**src/rtl/buart_pkg.sv**
```systemverilog
// Shared constants for the buffered UART: parity modes, FSM encodings and
// the frame-length helper used to size the shifters and bit counters.
package buart_pkg;

  localparam int PARITY_NONE = 0;
  localparam int PARITY_ODD  = 1;
  localparam int PARITY_EVEN = 2;

  // TX FSM encoding
  localparam logic TX_IDLE  = 1'b0;
  localparam logic TX_SHIFT = 1'b1;

  // RX FSM encoding
  localparam logic [2:0] RX_IDLE   = 3'd0;
  localparam logic [2:0] RX_START  = 3'd1;
  localparam logic [2:0] RX_DATA   = 3'd2;
  localparam logic [2:0] RX_PARITY = 3'd3;
  localparam logic [2:0] RX_STOP   = 3'd4;

  // Total bits on the wire: start + payload + optional parity + stop bits.
  function automatic int frame_len(input int data_bits, input int parity, input int stop_bits);
    return 1 + data_bits + ((parity != PARITY_NONE) ? 1 : 0) + stop_bits;
  endfunction

endpackage

```
**src/rtl/buart_sfifo.sv**
```systemverilog
// Synchronous FIFO with first-word fall-through head. A push into a full
// FIFO lands only if a pop happens in the same cycle; a pop on empty is ignored.
module buart_sfifo #(
  parameter int WIDTH = 8,
  parameter int DEPTH = 16
) (
  input  logic                   clk,
  input  logic                   rst_n,
  input  logic                   push,
  input  logic [WIDTH-1:0]       push_data,
  input  logic                   pop,
  output logic [WIDTH-1:0]       head,
  output logic                   full,
  output logic                   empty,
  output logic [$clog2(DEPTH):0] level
);

  localparam int AW = $clog2(DEPTH);

  logic [WIDTH-1:0] mem [DEPTH];
  logic [AW-1:0]    wptr;
  logic [AW-1:0]    rptr;
  logic             do_pop;
  logic             do_push;

  assign empty   = (level == '0);
  assign full    = (level == (AW + 1)'(DEPTH));
  assign do_pop  = pop && !empty;
  assign do_push = push && (!full || do_pop);
  assign head    = mem[rptr];

  // Storage write; contents need no reset because level gates visibility.
  always_ff @(posedge clk) begin
    if (do_push) mem[wptr] <= push_data;
  end

  // Pointers wrap naturally (DEPTH is a power of 2); level tells full from empty.
  always_ff @(posedge clk or negedge rst_n) begin
    if (!rst_n) begin
      wptr  <= '0;
      rptr  <= '0;
      level <= '0;
    end else begin
      if (do_push) wptr <= wptr + 1'b1;
      if (do_pop)  rptr <= rptr + 1'b1;
      level <= level + {{AW{1'b0}}, do_push} - {{AW{1'b0}}, do_pop};
    end
  end

endmodule

```
**src/rtl/buart_fifo.sv**
```systemverilog
// Buffered UART: configurable frame, TX/RX FIFOs, start-bit glitch rejection,
// per-word framing/parity flags and a sticky overrun flag.
// Bus side: wr and rd are single-cycle strobes sampled on the rising clock;
// wr is accepted when the TX FIFO has room (or is popped the same cycle),
// rd is accepted when valid=1; there is no back-pressure beyond tx_full/valid.
module buart_fifo
  import buart_pkg::*;
#(
  parameter int FREQ_HZ    = 6000000,
  parameter int BAUDS      = 9600,
  parameter int DATA_BITS  = 8,
  parameter int PARITY     = 0,
  parameter int STOP_BITS  = 1,
  parameter int FIFO_DEPTH = 16
) (
  input  logic                        clk,
  input  logic                        resetq,
  input  logic                        rx_raw,
  output logic                        tx,
  input  logic                        wr,
  input  logic [DATA_BITS-1:0]        tx_data,
  input  logic                        rd,
  output logic [DATA_BITS-1:0]        rx_data,
  output logic                        rx_ferr,
  output logic                        rx_perr,
  output logic                        valid,
  output logic                        tx_full,
  output logic                        busy,
  output logic                        overrun,
  input  logic                        clr_ovr,
  output logic [$clog2(FIFO_DEPTH):0] rx_level,
  output logic [$clog2(FIFO_DEPTH):0] tx_level
);

  localparam int DIV  = FREQ_HZ / BAUDS;
  localparam int FLEN = frame_len(DATA_BITS, PARITY, STOP_BITS);
  localparam int CW   = $clog2(DIV) + 1;
  localparam int IW   = $clog2(FLEN);

  localparam logic [CW-1:0] BIT_RELOAD  = CW'(DIV - 1);
  localparam logic [CW-1:0] HALF_RELOAD = CW'(DIV / 2 - 1);

  // ---------------- reset: async assert, sync deassert ----------------
  logic [1:0] rst_sync;
  logic       rst_n;

  // Release of the internal reset is retimed to clk.
  always_ff @(posedge clk or negedge resetq) begin
    if (!resetq) rst_sync <= 2'b00;
    else         rst_sync <= {rst_sync[0], 1'b1};
  end
  assign rst_n = rst_sync[1];

  // ---------------- TX path ----------------
  logic [DATA_BITS-1:0] tx_head;
  logic                 tx_empty;
  logic                 tx_pop;
  logic                 tx_state;
  logic [CW-1:0]        tx_cnt;
  logic [IW-1:0]        tx_idx;
  logic [FLEN-1:0]      tx_sh;
  logic [FLEN-1:0]      tx_frame;
  logic                 tx_bit_end;
  logic                 tx_last;

  buart_sfifo #(.WIDTH(DATA_BITS), .DEPTH(FIFO_DEPTH)) u_tx_fifo (
    .clk       (clk),
    .rst_n     (rst_n),
    .push      (wr),
    .push_data (tx_data),
    .pop       (tx_pop),
    .head      (tx_head),
    .full      (tx_full),
    .empty     (tx_empty),
    .level     (tx_level)
  );

  // Build the complete wire frame (LSB transmitted first) from the FIFO head.
  always_comb begin
    tx_frame                = '1;
    tx_frame[0]             = 1'b0;
    tx_frame[DATA_BITS:1]   = tx_head;
    if (PARITY == PARITY_ODD)       tx_frame[DATA_BITS+1] = ~^tx_head;
    else if (PARITY == PARITY_EVEN) tx_frame[DATA_BITS+1] = ^tx_head;
  end

  assign tx_bit_end = (tx_state == TX_SHIFT) && (tx_cnt == '0);
  assign tx_last    = (tx_idx == IW'(FLEN - 1));
  // Pop from idle, or straight out of the last stop bit for gap-free frames.
  assign tx_pop     = !tx_empty && ((tx_state == TX_IDLE) || (tx_bit_end && tx_last));
  assign busy       = !tx_empty || (tx_state == TX_SHIFT);

  // TX shifter: each bit is held DIV clocks; start bit goes out the cycle after the pop.
  always_ff @(posedge clk or negedge rst_n) begin
    if (!rst_n) begin
      tx_state <= TX_IDLE;
      tx_cnt   <= '0;
      tx_idx   <= '0;
      tx_sh    <= '1;
      tx       <= 1'b1;
    end else if (tx_pop) begin
      tx_state <= TX_SHIFT;
      tx       <= tx_frame[0];
      tx_sh    <= {1'b1, tx_frame[FLEN-1:1]};
      tx_cnt   <= BIT_RELOAD;
      tx_idx   <= '0;
    end else if (tx_state == TX_SHIFT) begin
      if (tx_cnt == '0) begin
        if (tx_last) begin
          tx_state <= TX_IDLE;
          tx       <= 1'b1;
        end else begin
          tx     <= tx_sh[0];
          tx_sh  <= {1'b1, tx_sh[FLEN-1:1]};
          tx_idx <= tx_idx + 1'b1;
          tx_cnt <= BIT_RELOAD;
        end
      end else begin
        tx_cnt <= tx_cnt - 1'b1;
      end
    end
  end

  // ---------------- RX path ----------------
  logic [1:0]             rx_sync;
  logic                   rx_s;
  logic [2:0]             rx_state;
  logic [CW-1:0]          rx_cnt;
  logic [IW-1:0]          rx_idx;
  logic [DATA_BITS-1:0]   rx_sh;
  logic                   rx_perr_r;
  logic                   rx_push;
  logic [DATA_BITS+1:0]   rx_word;
  logic [DATA_BITS+1:0]   rx_head;
  logic                   rx_empty;
  logic                   rx_full;
  logic                   ovr_set;

  // Two-flop synchroniser, idles high so reset never looks like a start bit.
  always_ff @(posedge clk or negedge rst_n) begin
    if (!rst_n) rx_sync <= 2'b11;
    else        rx_sync <= {rx_sync[0], rx_raw};
  end
  assign rx_s = rx_sync[1];

  // RX deframer: sample at mid-bit, reject short start pulses, push on first stop sample.
  always_ff @(posedge clk or negedge rst_n) begin
    if (!rst_n) begin
      rx_state  <= RX_IDLE;
      rx_cnt    <= '0;
      rx_idx    <= '0;
      rx_sh     <= '0;
      rx_perr_r <= 1'b0;
      rx_push   <= 1'b0;
      rx_word   <= '0;
    end else begin
      rx_push <= 1'b0;
      case (rx_state)
        RX_IDLE: begin
          if (!rx_s) begin
            rx_state <= RX_START;
            rx_cnt   <= HALF_RELOAD;
          end
        end
        RX_START: begin
          if (rx_cnt == '0) begin
            if (rx_s) begin
              rx_state <= RX_IDLE;
            end else begin
              rx_state <= RX_DATA;
              rx_cnt   <= BIT_RELOAD;
              rx_idx   <= '0;
            end
          end else begin
            rx_cnt <= rx_cnt - 1'b1;
          end
        end
        RX_DATA: begin
          if (rx_cnt == '0) begin
            rx_sh  <= {rx_s, rx_sh[DATA_BITS-1:1]};
            rx_cnt <= BIT_RELOAD;
            if (rx_idx == IW'(DATA_BITS - 1)) begin
              rx_perr_r <= 1'b0;
              rx_state  <= (PARITY != PARITY_NONE) ? RX_PARITY : RX_STOP;
            end else begin
              rx_idx <= rx_idx + 1'b1;
            end
          end else begin
            rx_cnt <= rx_cnt - 1'b1;
          end
        end
        RX_PARITY: begin
          if (rx_cnt == '0) begin
            if (PARITY == PARITY_ODD) rx_perr_r <= ~(^{rx_sh, rx_s});
            else                      rx_perr_r <= ^{rx_sh, rx_s};
            rx_state <= RX_STOP;
            rx_cnt   <= BIT_RELOAD;
          end else begin
            rx_cnt <= rx_cnt - 1'b1;
          end
        end
        RX_STOP: begin
          if (rx_cnt == '0) begin
            rx_push  <= 1'b1;
            rx_word  <= {rx_perr_r, !rx_s, rx_sh};
            rx_state <= RX_IDLE;
          end else begin
            rx_cnt <= rx_cnt - 1'b1;
          end
        end
        default: rx_state <= RX_IDLE;
      endcase
    end
  end

  buart_sfifo #(.WIDTH(DATA_BITS + 2), .DEPTH(FIFO_DEPTH)) u_rx_fifo (
    .clk       (clk),
    .rst_n     (rst_n),
    .push      (rx_push),
    .push_data (rx_word),
    .pop       (rd),
    .head      (rx_head),
    .full      (rx_full),
    .empty     (rx_empty),
    .level     (rx_level)
  );

  assign {rx_perr, rx_ferr, rx_data} = rx_head;
  assign valid   = !rx_empty;
  // A word is lost only when the FIFO is full and no pop frees a slot this cycle.
  assign ovr_set = rx_push && rx_full && !(rd && valid);

  // Sticky overrun; a new drop takes priority over a clear in the same cycle.
  always_ff @(posedge clk or negedge rst_n) begin
    if (!rst_n)       overrun <= 1'b0;
    else if (ovr_set) overrun <= 1'b1;
    else if (clr_ovr) overrun <= 1'b0;
  end

endmodule

```
**config.mk**
```make
export PLATFORM = ihp-sg13g2
export DESIGN_NAME = buart_fifo
export DESIGN_NICKNAME = d
export VERILOG_FILES = /design/src/rtl/buart_pkg.sv /design/src/rtl/buart_sfifo.sv /design/src/rtl/buart_fifo.sv
export SDC_FILE = /design/constraint.sdc
export NUM_CORES = 1
export LEC_CHECK = 0
export BUFFER_PORTS_ARGS = -buffer_cell sg13g2_buf_2
export CORE_MARGIN = 20
export CORE_UTILIZATION = 55
export CTS_CLUSTER_DIAMETER = 120
export DETAILED_ROUTE_END_ITERATION = 12
export PLACE_DENSITY = 0.78
export SYNTH_ARGS = -nofsm -noshare
export SYNTH_HDL_FRONTEND = slang
export SYNTH_SLANG_ARGS = --single-unit
export TNS_END_PERCENT = 30
```
**constraint.sdc**
```tcl
create_clock -name clk -period 1.96 [get_ports clk]
set_input_delay 0 -clock clk [delete_from_list [all_inputs] [get_ports clk]]
set_output_delay 0 -clock clk [all_outputs]
set_load 0.05 [all_outputs]
```
Yosys cells after proc, flatten, opt, wreduce, memory -nomap -nowiden
Memories as Yosys holds them, arrays and structs flattened.
Index checks and enable logic that the tools add are counted.
Storage, ports and cells
  bits in registers: 96
  RAM bits: 288
  output and inout bits: 25
  word-level logic and storage cells: 148
  memories kept: 2
Memory list
  u_rx_fifo.mem: depth 16, width 10, rd ports 1, clocked after Yosys merged registers in 0, wr ports 1, line buart_sfifo.sv:20  | logic [WIDTH-1:0] mem [DEPTH];
  u_tx_fifo.mem: depth 16, width 8, rd ports 1, clocked after Yosys merged registers in 0, wr ports 1, line buart_sfifo.sv:20
Operators by class
  add/sub/neg operators: 12
  equal/unequal tests: 20
  mux-type cells: 51
  bitwise gates (word level): 1
  reductions and logical operators: 41
Operators with widths (count)
  $mux 11: 9
  $pmux 11 s4: 1
  $mux 10: 4
  $mux 4: 8
  $add 4x1->4 const B: 6
  $logic_not 11->1: 2
  $sub 11x1->11 const B: 2
  $mux 1: 19
  $mux 3: 6
  $ne 2x2->1 const B: 9
  $pmux 3 s5: 1
  $add 5x1->5: 2
  $eq 5x5->1 const B: 2
  $logic_not 5->1: 2
  $reduce_bool 2->1: 5
  $sub 5x1->5: 2
  $logic_and 1x1->1: 9
  $reduce_xor 9->1: 1
  $pmux 4 s2: 1
  $reduce_and 2->1: 4
  $reduce_and 4->1: 2
  $eq 3x2->1 const B: 2
  $logic_not 1->1: 6
  $reduce_and 6->1: 1
  16 further kinds: 19

Depth between registers and ports, before layout
Gate-level depths: netlist of the first run.
  depth in word-level cells: 10
  mapped depth: 9
  mapped depth without buffers: 5

By module
A second synthesis of the first run with hierarchy kept.
Unflattened totals
  cells, all modules: 1451
  area, all modules: 33654.5 um2
Modules (own cells, without submodules)
  buart_sfifo at u_rx_fifo: instances 1, cells each 586, area an instance 14930.5 um2, sequential area each 8475.1 um2
  buart_sfifo at u_tx_fifo: instances 1, cells each 508, area an instance 12604.3 um2, sequential area each 6907.4 um2
  buart_fifo: instances 1, cells each 357, area an instance 6119.7 um2, sequential area each 3331.2 um2

Worst setup path after synthesis of the first run
Ideal clock, no wire load.
  path kind: reg-to-reg
  start: reg u_rx_fifo.level[2]
  end: reg u_rx_fifo.rptr[3]
  library setup time: 0.130 ns
  arrival time: 1.373 ns
  data required time: 1.830 ns
  setup slack: 0.457 ns
  cell stages (with the launch flop): 8
  buffers on the path: 2
  clock period less this slack: 1.503 ns
  cells stage by stage: dfrbpq_1 buf_1 nor4_2 nand2b_1 and3_1 buf_1 nand3_1 xnor2_1
On the way
  cells in the longest elaborated chain, start to end: 3
Ends and longest elaborated chain
  from (decl): line buart_sfifo.sv:15  | output logic [$clog2(DEPTH):0] level
  from (signal assigned): line buart_sfifo.sv:46  | level <= level + {{AW{1'b0}}, do_push} - {{AW{1'b0}}, do_pop};
  $logic_not 5->1: line buart_sfifo.sv:26  | assign empty = (level == '0);
  $logic_not 1->1
  named net valid: line buart_fifo.sv:26  | output logic valid,
  $logic_and 1x1->1: line buart_sfifo.sv:28  | assign do_pop = pop && !empty;
  to (signal assigned): line buart_sfifo.sv:45  | if (do_pop) rptr <= rptr + 1'b1;
  to (decl): line buart_sfifo.sv:22  | logic [AW-1:0] rptr;
The timed path passes the listed nets, and every way through them passes these cells.
A chain may end at the register's enable or synchronous reset.

Worst setup path in the final report of the first run
  start: reg tx_cnt[0]
  end: reg tx_sh[5]
On the way
  cells in the longest elaborated chain, start to end: 7
  elaborated cells on any way between the ends: 10
Ends and longest elaborated chain
  from (decl): line buart_fifo.sv:59  | logic [CW-1:0] tx_cnt;
  from (signal assigned): line buart_fifo.sv:119  | tx_cnt <= tx_cnt - 1'b1;
  $logic_not 11->1 *: line buart_fifo.sv:87, buart_fifo.sv:108
  $logic_and 1x1->1: line buart_fifo.sv:87  | assign tx_bit_end = (tx_state == TX_SHIFT) && (tx_cnt == '0);
  $logic_and 1x1->1: line buart_fifo.sv:90  | assign tx_pop = !tx_empty && ((tx_state == TX_IDLE) || (tx_bit_end && tx_last));
  $logic_or 1x1->1: line buart_fifo.sv:90
  $logic_and 1x1->1: line buart_fifo.sv:90
  $ne 2x1->1 (no source line) / $reduce_bool 2->1 (equally long branches)
  $reduce_and 3->1 (no source line)
  to (signal assigned): line buart_fifo.sv:104  | tx_sh <= {1'b1, tx_frame[FLEN-1:1]};
  to (signal assigned): line buart_fifo.sv:114  | tx_sh <= {1'b1, tx_sh[FLEN-1:1]};
  to (decl): line buart_fifo.sv:61  | logic [FLEN-1:0] tx_sh;
Every way passes the cells marked *; elsewhere a longest branch is shown, timed or not.

==> results of run 1 <==
## cell usage after synthesis (21+ instances only)
cell / count / area (um^2)
a22oi_1: 26 / 282
buf_2: 37 / 336
inv_1: 25 / 136
buf_1: 113 / 820
nand2_1: 44 / 319
nand3_1: 42 / 381
buf_4: 21 / 305
o21ai_1: 40 / 363
a21oi_1: 31 / 281
dfrbpq_1: 382 / 18700
nor2_1: 38 / 276
nand4_1: 21 / 229
mux2_1: 312 / 5660
mux4_1: 82 / 3120
nor3_1: 21 / 191
xnor2_1: 22 / 319
## cell type report
| type | instances | area, um^2 |
|---|---|---|
| Clock buffer | 67 | 2820 |
| Clock inverter | 1 | 5.44 |
| Fill cell | 2566 | 21100 |
| Inverter | 25 | 136 |
| Multi-Input combinational cell | 796 | 12800 |
| Sequential cell | 382 | 18700 |
| Tie cell | 289 | 2100 |
| Timing Repair Buffer | 193 | 1710 |
## sequential cells by signal, summed over array words and instances, names as in the netlist
| register | cells |
|---|---|
| rx_perr_r | 1 |
| u_rx_fifo.mem | 160 |
| tx_idx | 4 |
| tx_cnt | 11 |
| tx_sh | 8 |
| rx_sh | 8 |
| u_rx_fifo.level | 5 |
| rst_sync | 2 |
| rx_push | 1 |
| u_rx_fifo.wptr | 4 |
| rx_word | 10 |
| u_rx_fifo.rptr | 4 |
| tx_state | 1 |
| u_tx_fifo.rptr | 4 |
| overrun | 1 |
| rx_cnt | 11 |
| u_tx_fifo.wptr | 4 |
| rx_sync | 2 |
| rx_state | 3 |
| tx | 1 |
| u_tx_fifo.mem | 128 |
| u_tx_fifo.level | 5 |
| rx_idx | 4 |
## cell families after synthesis
family,Yosys count
other,1
flip-flops,382
XOR/XNOR,27
buffers and inverters,199
AND/OR/NAND/NOR,259
multiplexers,394
AO/OA/AOI/OAI,116
## stage by stage
stage	std cells	setup WS, ns	hold slack [ns]	utilization [%]	cell area [um^2]
2_1_floorplan	1666	0.0240	0.0508	-	35300
3_3_place_gp	1671	0.183	0.173	59.4	35200
3_5_place_dp	1671	0.142	0.175	59.4	35200
4_1_cts	1750	0.112	0.0124	64.4	38200
5_1_grt	1753	0.0922	0.0291	64.5	38300
6_report	1753	0.212	0.0394	64.5	38300
## what timing repair did
| item | 4_1_cts | 5_1_grt |
|---|---|---|
| hold endpoints to repair | 33 | 0 |
| endpoints found under the setup margin | 0 | 59 |
| setup buffers | 0 | 3 |
| hold buffers | 11 | 0 |
## worst register-to-register path, delay by kind of cell (launching register included)
| kind | cells | stage delay (ns) |
|---|---|---|
| and+or+nand+nor | 3 | 0.46 |
| buffers and inverters | 3 | 0.52 |
| AOI/OAI and AO/OA | 2 | 0.37 |
| DFF | 1 | 0.25 |
## path summary, 6_finish.rpt
path                                       startpoint                       endpoint  depth (start not counted)
worst min-delay path                               wr   u_tx_fifo.level[3]$_DFF_PN0_                          4
worst min register to register   rx_sync[0]$_DFF_PN1_           rx_sync[1]$_DFF_PN1_                          0
worst max-delay path            tx_cnt[0]$_DFFE_PN0P_           tx_sh[5]$_DFFE_PN1P_                          8
max in group asynchronous       rst_sync[1]$_DFF_PN0_  u_tx_fifo.wptr[3]$_DFFE_PN0P_                          3
worst max register to register  tx_cnt[0]$_DFFE_PN0P_           tx_sh[5]$_DFFE_PN1P_                          8
min in group asynchronous                      resetq          rst_sync[0]$_DFF_PN0_                          2
## power by group through the flow
stage | clock, mW | combinational, mW | sequential, mW
global placement | 0 | 3.62 | 13.3
global route | 7.16 | 3.95 | 13.4
detailed placement | 0 | 3.68 | 13.3
floorplan | 0 | 3.23 | 13.1
CTS | 6.90 | 3.73 | 13.3
finish | 6.84 | 3.73 | 13.3
## cells in the final DEF (no fill, tap or decap), drive strengths merged
master and count:
nand4 21, buf 249, mux2 312, mux4 82, nor2b 16, nand3 42, inv 26, nor3 22
or4 7, nand2 45, and4 1, or3 3, dlygate4sd3 11, dfrbpq 382, and3 8, nand2b 20
and2 15, a22oi 26, nor2 38, a221oi 9, nor4 10, xor2 5, tiehi 289, a21oi 32
nand3b 5, a21o 9, o21ai 40, xnor2 22, or2 6
## routing by layer
layer | GRT usage (%) | up-vias | wire length [um]
Metal5 | 0 | - | 50
Metal4 | 0.234 | 7 | 1040
Metal3 | 13.3 | 190 | 22800
Metal2 | 21.1 | 5104 | 28800
Metal1 | - | 5784 | -
==> metrics.cfg, run 1 <==
[min_path]
worstHoldPathType=in2reg

[layout]
drive_gt1_share_pct=8.44
insertedDiodeCount=0
syn_to_final_growth_pct=15.4
nNetsFinal=1759

[run_status]
status=finished clean

[logic_synthesis]
synth.distinct_cells=35
synth_comb_area_leader=multiplexers
synth-seq-area-share_pct=56.4
yosys_most_used_dff=dfrbpq_1
netlist_instances=1378
synthMuxAreaShare_pct=26.5
synth-seq-cells=382
synth_area_um2=33200
synthXorXnorAreaFrac_pct=1.18
ys_warn_count=1
syn_avg_cell_area_um2=24.1
synth_compound_area_share_pct=3.58
synth-simple-area-share_pct=7.27

[die]
fp-row-count=64
core_area_um2=59300
design.die.area_um2=81500
die_x_um=286
die_y_um=286
start_util_pct=55.9
io-pin-count=39
nWellTaps=0

[timing]
finalCritPeriodShare_pct=89.2
slew_headroom_pct=78.8
fin_crit_ns=1.75
tns_ns=0
clock_skew_ns=0.0106
setup_violations=0
worst_slew_pin_slew_ns=0.532
finalHoldViolations=0
fmax_ghz=0.572
rsz0062_at_grt=false
drv_fanout=0
drv_slew=0

[drt]
dr.first_iter.drc_count=467
drc=0
wire_per_inst_um=30.0
num_vias=11100
routed_wl_um=52700
drtAntennaViolNets=0
firstDrtPassIters=5
via_per_inst=6.32

[pwr]
peakVddDrop_uv=10400
power_frac_comb_pct=15.6
intPower_mw=19.5
seqPwrFrac_pct=55.6
switching_power_mw=4.30
power_leakage_nw=1610
finalPower_mw=23.8
sw_frac_of_total_pct=18.1
p_per_area_nw_per_um2=623
pwr-share-clk_pct=28.7

[clock_network]
clkSlewWorstSetupHoldPaths_ns=0.03
clockBufferDepth=3
numCtsBuffers=58
cts_sinks=382
cts_resized=0
cts_tree=built
h-tree-depth=3
clock_latency_ns=0.33
clock-root-buffer=buf_8

[critical_path]
worst_path_most_repeated_cell=buf_1
critPathTopFamily=buffers and inverters
crit_type=reg2reg
required_ns=2.14
cpPeakStageDelay_ns=0.27
critical_path.slowest_cell=a22oi_1
cp-end-kind=flop
path_cells=nor4_2 -> buf_1 -> nand3_1 -> a22oi_1 -> buf_2 -> buf_1 -> nor2_1 -> a221oi_1
r2r_slack_ns=0.21
cp_max_fo=8
cp.arrival_ns=1.93
path_buf_inv=3
start_kind=flop

[placement]
port_buffers=38
place_congestion=0.466
dp_hpwl_um=38400

[grt]
grt_first_pass_wirelength_um=82300
grt_max_degree=9
grt_overflow=0
grt_util_all_layers_pct=8.45
antenna_found_initial=0
grt_pass1_vias=11900

[job]
cap_violations=0

Note: power is estimated with default switching activity, not from simulation.
==> inputs of run 2 (changes only) <==
--- a/config.mk
+++ b/config.mk
@@ -7,10 +7,10 @@
 export LEC_CHECK = 0
 export BUFFER_PORTS_ARGS = -buffer_cell sg13g2_buf_2
 export CORE_MARGIN = 20
-export CORE_UTILIZATION = 55
+export CORE_UTILIZATION = 45
 export CTS_CLUSTER_DIAMETER = 120
 export DETAILED_ROUTE_END_ITERATION = 12
-export PLACE_DENSITY = 0.78
+export PLACE_DENSITY = 0.65
 export SYNTH_ARGS = -nofsm -noshare
 export SYNTH_HDL_FRONTEND = slang
 export SYNTH_SLANG_ARGS = --single-unit
==> metrics.cfg, run 2 (same netlist as run 1, synthesis figures left out) <==
[run_status]
status=finished clean  ; unchanged

[die]
die_x_um=311  ; was 286 um
io-pin-count=39  ; unchanged
fp-row-count=71  ; was 64
start_util_pct=45.6  ; was 55.9%
nWellTaps=0  ; unchanged
design.die.area_um2=97000  ; was 81,500 um^2
die_y_um=311  ; was 286 um
core_area_um2=72800  ; was 59,300 um^2

[critical_path]
r2r_slack_ns=0.16  ; was 0.21 ns
path_cells=nor4_2 -> nand4_1 -> o21ai_1 -> buf_1 -> and3_1 -> mux2_1  ; was nor4_2 -> buf_1 -> nand3_1 -> a22oi_1 -> buf_2 -> buf_1 -> nor2_1 -> a221oi_1
r2r_start=tx_cnt[8]$_DFFE_PN0P_  ; was tx_cnt[0]$_DFFE_PN0P_
cpPeakStageDelay_ns=0.33  ; was 0.27 ns
critical_path.slowest_cell=o21ai_1  ; was a22oi_1
crit_type=reg2reg  ; unchanged
path_depth=6  ; was 8
critPathTopFamily=simple AND/OR/NAND/NOR gates  ; was buffers and inverters
cp-end-kind=flop  ; unchanged
path_buf_inv=1  ; was 3
required_ns=2.17  ; was 2.14 ns
reg2regPathDepth=6  ; was 8
start_kind=flop  ; unchanged
cp.arrival_ns=2.01  ; was 1.93 ns
regToRegEndpoint=u_tx_fifo.mem[3][6]$_DFFE_PP_  ; was tx_sh[5]$_DFFE_PN1P_
cp_max_fo=8  ; unchanged

[pwr]
peakVddDrop_uv=8820  ; was 10,400 uV
intPower_mw=18.8  ; was 19.5 mW
seqPwrFrac_pct=57.5  ; was 55.6%
sw_frac_of_total_pct=18.3  ; was 18.1%
switching_power_mw=4.22  ; was 4.30 mW
power_leakage_nw=2440  ; was 1610 nW
power_frac_comb_pct=16.2  ; was 15.6%
pwr-share-clk_pct=26.3  ; was 28.7%
finalPower_mw=23.0  ; was 23.8 mW
p_per_area_nw_per_um2=607  ; was 623 nW/um^2

[job]
cap_violations=0  ; unchanged

[grt]
grt_overflow=0  ; unchanged
grt_max_degree=9  ; unchanged
antenna_found_initial=0  ; unchanged
grt_first_pass_wirelength_um=82900  ; was 82,300 um
grt_util_all_layers_pct=7.14  ; was 8.45%
grt_pass1_vias=11800  ; was 11,900

[clock_network]
cts_resized=0  ; unchanged
clock-root-buffer=buf_8  ; unchanged
cts_sinks=382  ; unchanged
h-tree-depth=3  ; unchanged
numCtsBuffers=57  ; was 58
clock_latency_ns=0.34  ; was 0.33 ns
clockBufferDepth=3  ; unchanged
cts_tree=built  ; unchanged
cts_setup_buffers=0  ; unchanged
clkSlewWorstSetupHoldPaths_ns=0.03  ; about the same

[layout]
final_common_cell=dfrbpq_1  ; unchanged
nNetsFinal=1766  ; was 1,759
syn_to_final_growth_pct=14.4  ; was 15.4%
fin_util_pct=52.1  ; was 64.5%
final_area_um2=38000  ; was 38,300 um^2
largest_reg_flops=160  ; unchanged
drive_gt1_share_pct=7.94  ; was 8.44%
reg.largest.list=u_rx_fifo.mem x160, u_tx_fifo.mem x128  ; unchanged
layout_common_cells=dfrbpq_1, mux2_1, tiehi, buf_1, mux4_1  ; unchanged
top_register=u_rx_fifo.mem  ; unchanged
insertedDiodeCount=0  ; unchanged

[timing]
setup_violations=0  ; unchanged
drv_slew=0  ; unchanged
drv_fanout=0  ; unchanged
fmax_ghz=0.555  ; was 0.572 GHz
rsz0062_at_grt=false  ; unchanged
worst_slew_pin_slew_ns=0.547  ; was 0.532 ns
layout_setup_ws_ns=0.159  ; was 0.212 ns
clock_skew_ns=0.0132  ; was 0.0106 ns
fin_crit_ns=1.80  ; was 1.75 ns
finalCritPeriodShare_pct=91.9  ; was 89.2%
tns_ns=0  ; unchanged
slew_headroom_pct=78.2  ; was 78.8%
finalHoldViolations=0  ; unchanged

[placement]
port_buffers=38  ; unchanged
dp_slack_ns=0.190  ; was 0.142 ns
dp_hpwl_um=39600  ; was 38,400 um
place_congestion=0.466  ; about the same
place_area_um2=35300  ; was 35,200 um^2

[drt]
wire_per_inst_um=30.6  ; was 30.0 um
routed_wl_um=53600  ; was 52,700 um
drc=0  ; unchanged
num_vias=11000  ; was 11,100
dr.first_iter.drc_count=455  ; was 467
via_per_inst=6.27  ; was 6.32
drtAntennaViolNets=0  ; unchanged
firstDrtPassIters=4  ; was 5

[min_path]
worstHoldPathType=in2async  ; was in2reg

==> run 2: cell count changes in the layout (fill, tap and decap cells not counted), sizes merged <==
| cell | delta |
|---|---|
| buf | -5 |
| dlygate4sd3 | +3 |
==> run 2: routing by layer <==
| layer | wire (um) | vias up | global-route usage [%] |
|---|---|---|---|
| Metal1 | - | 5786 | - |
| Metal2 | 29600 | 5071 | 17.9 |
| Metal3 | 23500 | 123 | 11.3 |
| Metal4 | 493 | 2 | 0 |
| Metal5 | 3 | - | 0 |
==> run 2: final cells by class <==
cell class / count / area (um^2)
Clock buffer: 57 / 2390
Clock inverter: 1 / 7.26
Fill cell: 3756 / 34800
Inverter: 25 / 136
Multi-Input combinational cell: 796 / 12800
Sequential cell: 382 / 18700
Tie cell: 289 / 2100
Timing Repair Buffer: 201 / 1830
==> run 2: worst reg2reg max path, stage by stage, from the launching register on <==
cell	delay [ns]
dfrbpq_1	0.20
nor4_2	0.20
nand4_1	0.25
o21ai_1	0.33
buf_1	0.19
and3_1	0.29
mux2_1	0.21
==> run 2: stage by stage <==
step,cells,hold WS [ns]
floorplan,1666,0.0508
global placement,1679,0.172
detailed placement,1679,0.176
CTS,1751,0.164
global route,1751,0.164
finish,1751,0.192
==> run 2: what timing repair did <==
action                     CTS  global route
hold endpoints to repair    43             0
hold buffers                14             0
setup endpoints to repair    0             0
==> run 2: worst max-delay path by stage <==
stage,startpoint,end,slack [ns]
after floorplan,rst_sync[1]$_DFF_PN0_,overrun$_DFFE_PN0P_,0.02
after global placement,tx_cnt[7]$_DFFE_PN0P_,u_tx_fifo.mem[7][0]$_DFFE_PP_,0.26
after detailed placement,tx_cnt[8]$_DFFE_PN0P_,u_tx_fifo.mem[3][4]$_DFFE_PP_,0.19
after CTS,u_rx_fifo.rptr[0]$_DFFE_PN0P_,rx_ferr,0.15
after global routing,u_tx_fifo.level[1]$_DFF_PN0_,busy,0.007
final,tx_cnt[8]$_DFFE_PN0P_,u_tx_fifo.mem[3][6]$_DFFE_PP_,0.16
==> run 2: power by group through the flow <==
stage                     sequential [mW]  combinational [mW]  clock, mW
final                                13.2                3.74       6.07
after global routing                 13.4                3.99       6.39
after CTS                            13.3                3.75       6.14
after detailed placement             13.3                3.72          0
after global placement               13.3                3.68          0
after floorplan                      13.1                3.23          0
==> inputs of run 3 (changes only) <==
--- a/config.mk
+++ b/config.mk
@@ -11,6 +11,7 @@
 export CTS_CLUSTER_DIAMETER = 120
 export DETAILED_ROUTE_END_ITERATION = 12
 export PLACE_DENSITY = 0.65
+export REMOVE_ABC_BUFFERS = 1
 export SYNTH_ARGS = -nofsm -noshare
 export SYNTH_HDL_FRONTEND = slang
 export SYNTH_SLANG_ARGS = --single-unit
==> metrics.cfg, run 3 (same netlist as run 1, synthesis figures left out) <==
[die]
core_area_um2=72800  ; unchanged
die_x_um=311  ; unchanged
design.die.area_um2=97000  ; unchanged
io-pin-count=39  ; unchanged
fp-row-count=71  ; unchanged
start_util_pct=45.6  ; unchanged
die_y_um=311  ; unchanged
nWellTaps=0  ; unchanged

[min_path]
whs_endpoint=u_tx_fifo.mem[2][4]$_DFFE_PP_
hp-start=tx_data[4]
worstHoldPathType=in2reg  ; was in2async
whs_path_depth=3

[run_status]
status=finished clean  ; unchanged

[grt]
grt_pass1_vias=11800  ; about the same
grt_first_pass_wirelength_um=81100  ; was 82,900 um
grt_overflow=0  ; unchanged
grt_max_degree=9  ; unchanged
antenna_found_initial=0  ; unchanged
grt_util_all_layers_pct=6.96  ; was 7.14%

[clock_network]
clock-root-buffer=buf_8  ; unchanged
cts_setup_buffers=0  ; unchanged
cts_sinks=382  ; unchanged
clock_latency_ns=0.34  ; about the same
h-tree-depth=3  ; unchanged
numCtsBuffers=57  ; unchanged
cts_tree=built  ; unchanged
clockBufferDepth=3  ; unchanged
clkSlewWorstSetupHoldPaths_ns=0.03  ; about the same

[timing]
fin_crit_ns=1.80  ; about the same
worst_slew_pin_slew_ns=0.610  ; was 0.547 ns
rsz0062_at_grt=false  ; unchanged
tns_ns=0  ; unchanged
setup_violations=0  ; unchanged
slew_headroom_pct=75.7  ; was 78.2%
drv_fanout=0  ; unchanged
layout_setup_ws_ns=0.163  ; was 0.159 ns
timing.hold.ws_ns=0.0742  ; was 0.192 ns
drv_slew=0  ; unchanged
finalHoldViolations=0  ; unchanged
clock_skew_ns=0.0120  ; was 0.0132 ns
fmax_ghz=0.557  ; was 0.555 GHz
finalCritPeriodShare_pct=91.7  ; was 91.9%

[critical_path]
start_kind=flop  ; unchanged
r2r_slack_ns=0.16  ; about the same
reg2regPathDepth=7  ; was 6
regToRegEndpoint=u_tx_fifo.mem[15][6]$_DFFE_PP_  ; was u_tx_fifo.mem[3][6]$_DFFE_PP_
cp-end-kind=flop  ; unchanged
cp.arrival_ns=2.01  ; about the same
required_ns=2.17  ; about the same
cp_max_fo=8  ; unchanged
r2r_start=tx_cnt[8]$_DFFE_PN0P_  ; unchanged
crit_type=reg2reg  ; unchanged

[placement]
place_congestion=0.472  ; was 0.466
placed_cells=1676  ; was 1,679
dp_hpwl_um=38700  ; was 39,600 um
place_area_um2=35300  ; about the same
dp_slack_ns=0.167  ; was 0.190 ns
port_buffers=38  ; unchanged

[pwr]
peakVddDrop_uv=7040  ; was 8820 uV
power_leakage_nw=2440  ; about the same
p_per_area_nw_per_um2=608  ; was 607 nW/um^2

[layout]
drive_gt1_share_pct=7.85  ; was 7.94%
largest_reg_flops=160  ; unchanged
layout_common_cells=dfrbpq_1, mux2_1, tiehi, buf_1, mux4_1  ; unchanged
insertedDiodeCount=0  ; unchanged
nNetsFinal=1760  ; was 1,766
reg.largest.list=u_rx_fifo.mem x160, u_tx_fifo.mem x128  ; unchanged
fin_cells=1745  ; was 1,751
final_common_cell=dfrbpq_1  ; unchanged
final_area_um2=37900  ; was 38,000 um^2
syn_to_final_growth_pct=14.2  ; was 14.4%
fillCellCount=3776  ; was 3,756
top_register=u_rx_fifo.mem  ; unchanged

[drt]
num_vias=10900  ; was 11,000
routed_wl_um=52100  ; was 53,600 um
drtAntennaViolNets=0  ; unchanged
dr.first_iter.drc_count=429  ; was 455
wire_per_inst_um=29.9  ; was 30.6 um
wl_metal4_um=505  ; was 493 um
firstDrtPassIters=4  ; unchanged
drc=0  ; unchanged
via_per_inst=6.26  ; was 6.27
metal2_length_um=29500  ; was 29,600 um
dr_wl_metal3_um=22100  ; was 23,500 um

[job]
cap_violations=0  ; unchanged

## run 3: repair_timing
action	in CTS	in global routing
hold buffers	11	0
setup endpoints to repair	0	5
gates resized for setup	0	1
endpoints found under the hold margin	32	0
## run 3: power by group
part,total [mW],internal [mW],switching [mW]
registers,13.2,12.5,0.686
clock network,6.07,3.88,2.19
logic,3.74,2.41,1.33
## run 3: per-layer routing
layer	vias to the layer above	global-route usage, %	share of wire [%]
Metal2	5034	17.7	57
Metal4	4	0	0.97
Metal5	-	0	0.012
Metal1	5767	-	-
Metal3	114	10.8	42
## run 3: worst max-delay path by stage
stage                                   from                             end  slack (ns)  cells after the start
2_1_floorplan  u_rx_fifo.rptr[0]$_DFFE_PN0P_                      rx_data[0]       -0.11                      2
3_3_place_gp           tx_cnt[8]$_DFFE_PN0P_  u_tx_fifo.mem[15][4]$_DFFE_PP_        0.24                      7
3_5_place_dp           tx_cnt[8]$_DFFE_PN0P_  u_tx_fifo.mem[12][0]$_DFFE_PP_        0.17                      8
4_1_cts                tx_cnt[8]$_DFFE_PN0P_  u_tx_fifo.mem[13][4]$_DFFE_PP_        0.15                      8
5_1_grt                tx_cnt[8]$_DFFE_PN0P_  u_tx_fifo.mem[14][3]$_DFFE_PP_       0.002                      8
6_report               tx_cnt[8]$_DFFE_PN0P_  u_tx_fifo.mem[15][6]$_DFFE_PP_        0.16                      7
## run 3: area by class of cell
| type | count | area [um^2] | share of cell area, % |
|---|---|---|---|
| tie | 289 | 2100 | 5.54 |
| clock inverter | 1 | 7.26 | 0.0192 |
| clock buffer | 57 | 2390 | 6.31 |
| sequential | 382 | 18700 | 49.4 |
| multi-input combinational | 796 | 12800 | 33.7 |
| timing repair buffer | 195 | 1760 | 4.66 |
| inverter | 25 | 136 | 0.359 |
## run 3: worst max-delay path, stage by stage (launching register included)
cell and delay [ns]:
dfrbpq_1 0.21, nor4_2 0.21, nand4_1 0.24, o21ai_1 0.16
buf_2 0.15, buf_1 0.16, and4_1 0.34, mux2_1 0.21
## run 3: through the flow
step	utilization [%]	total power, mW
global placement	48.5	17.0
floorplan	-	16.3
detailed placement	48.5	17.1
finish	52.0	23.0
global route	52.0	23.8
CTS	52.0	23.2
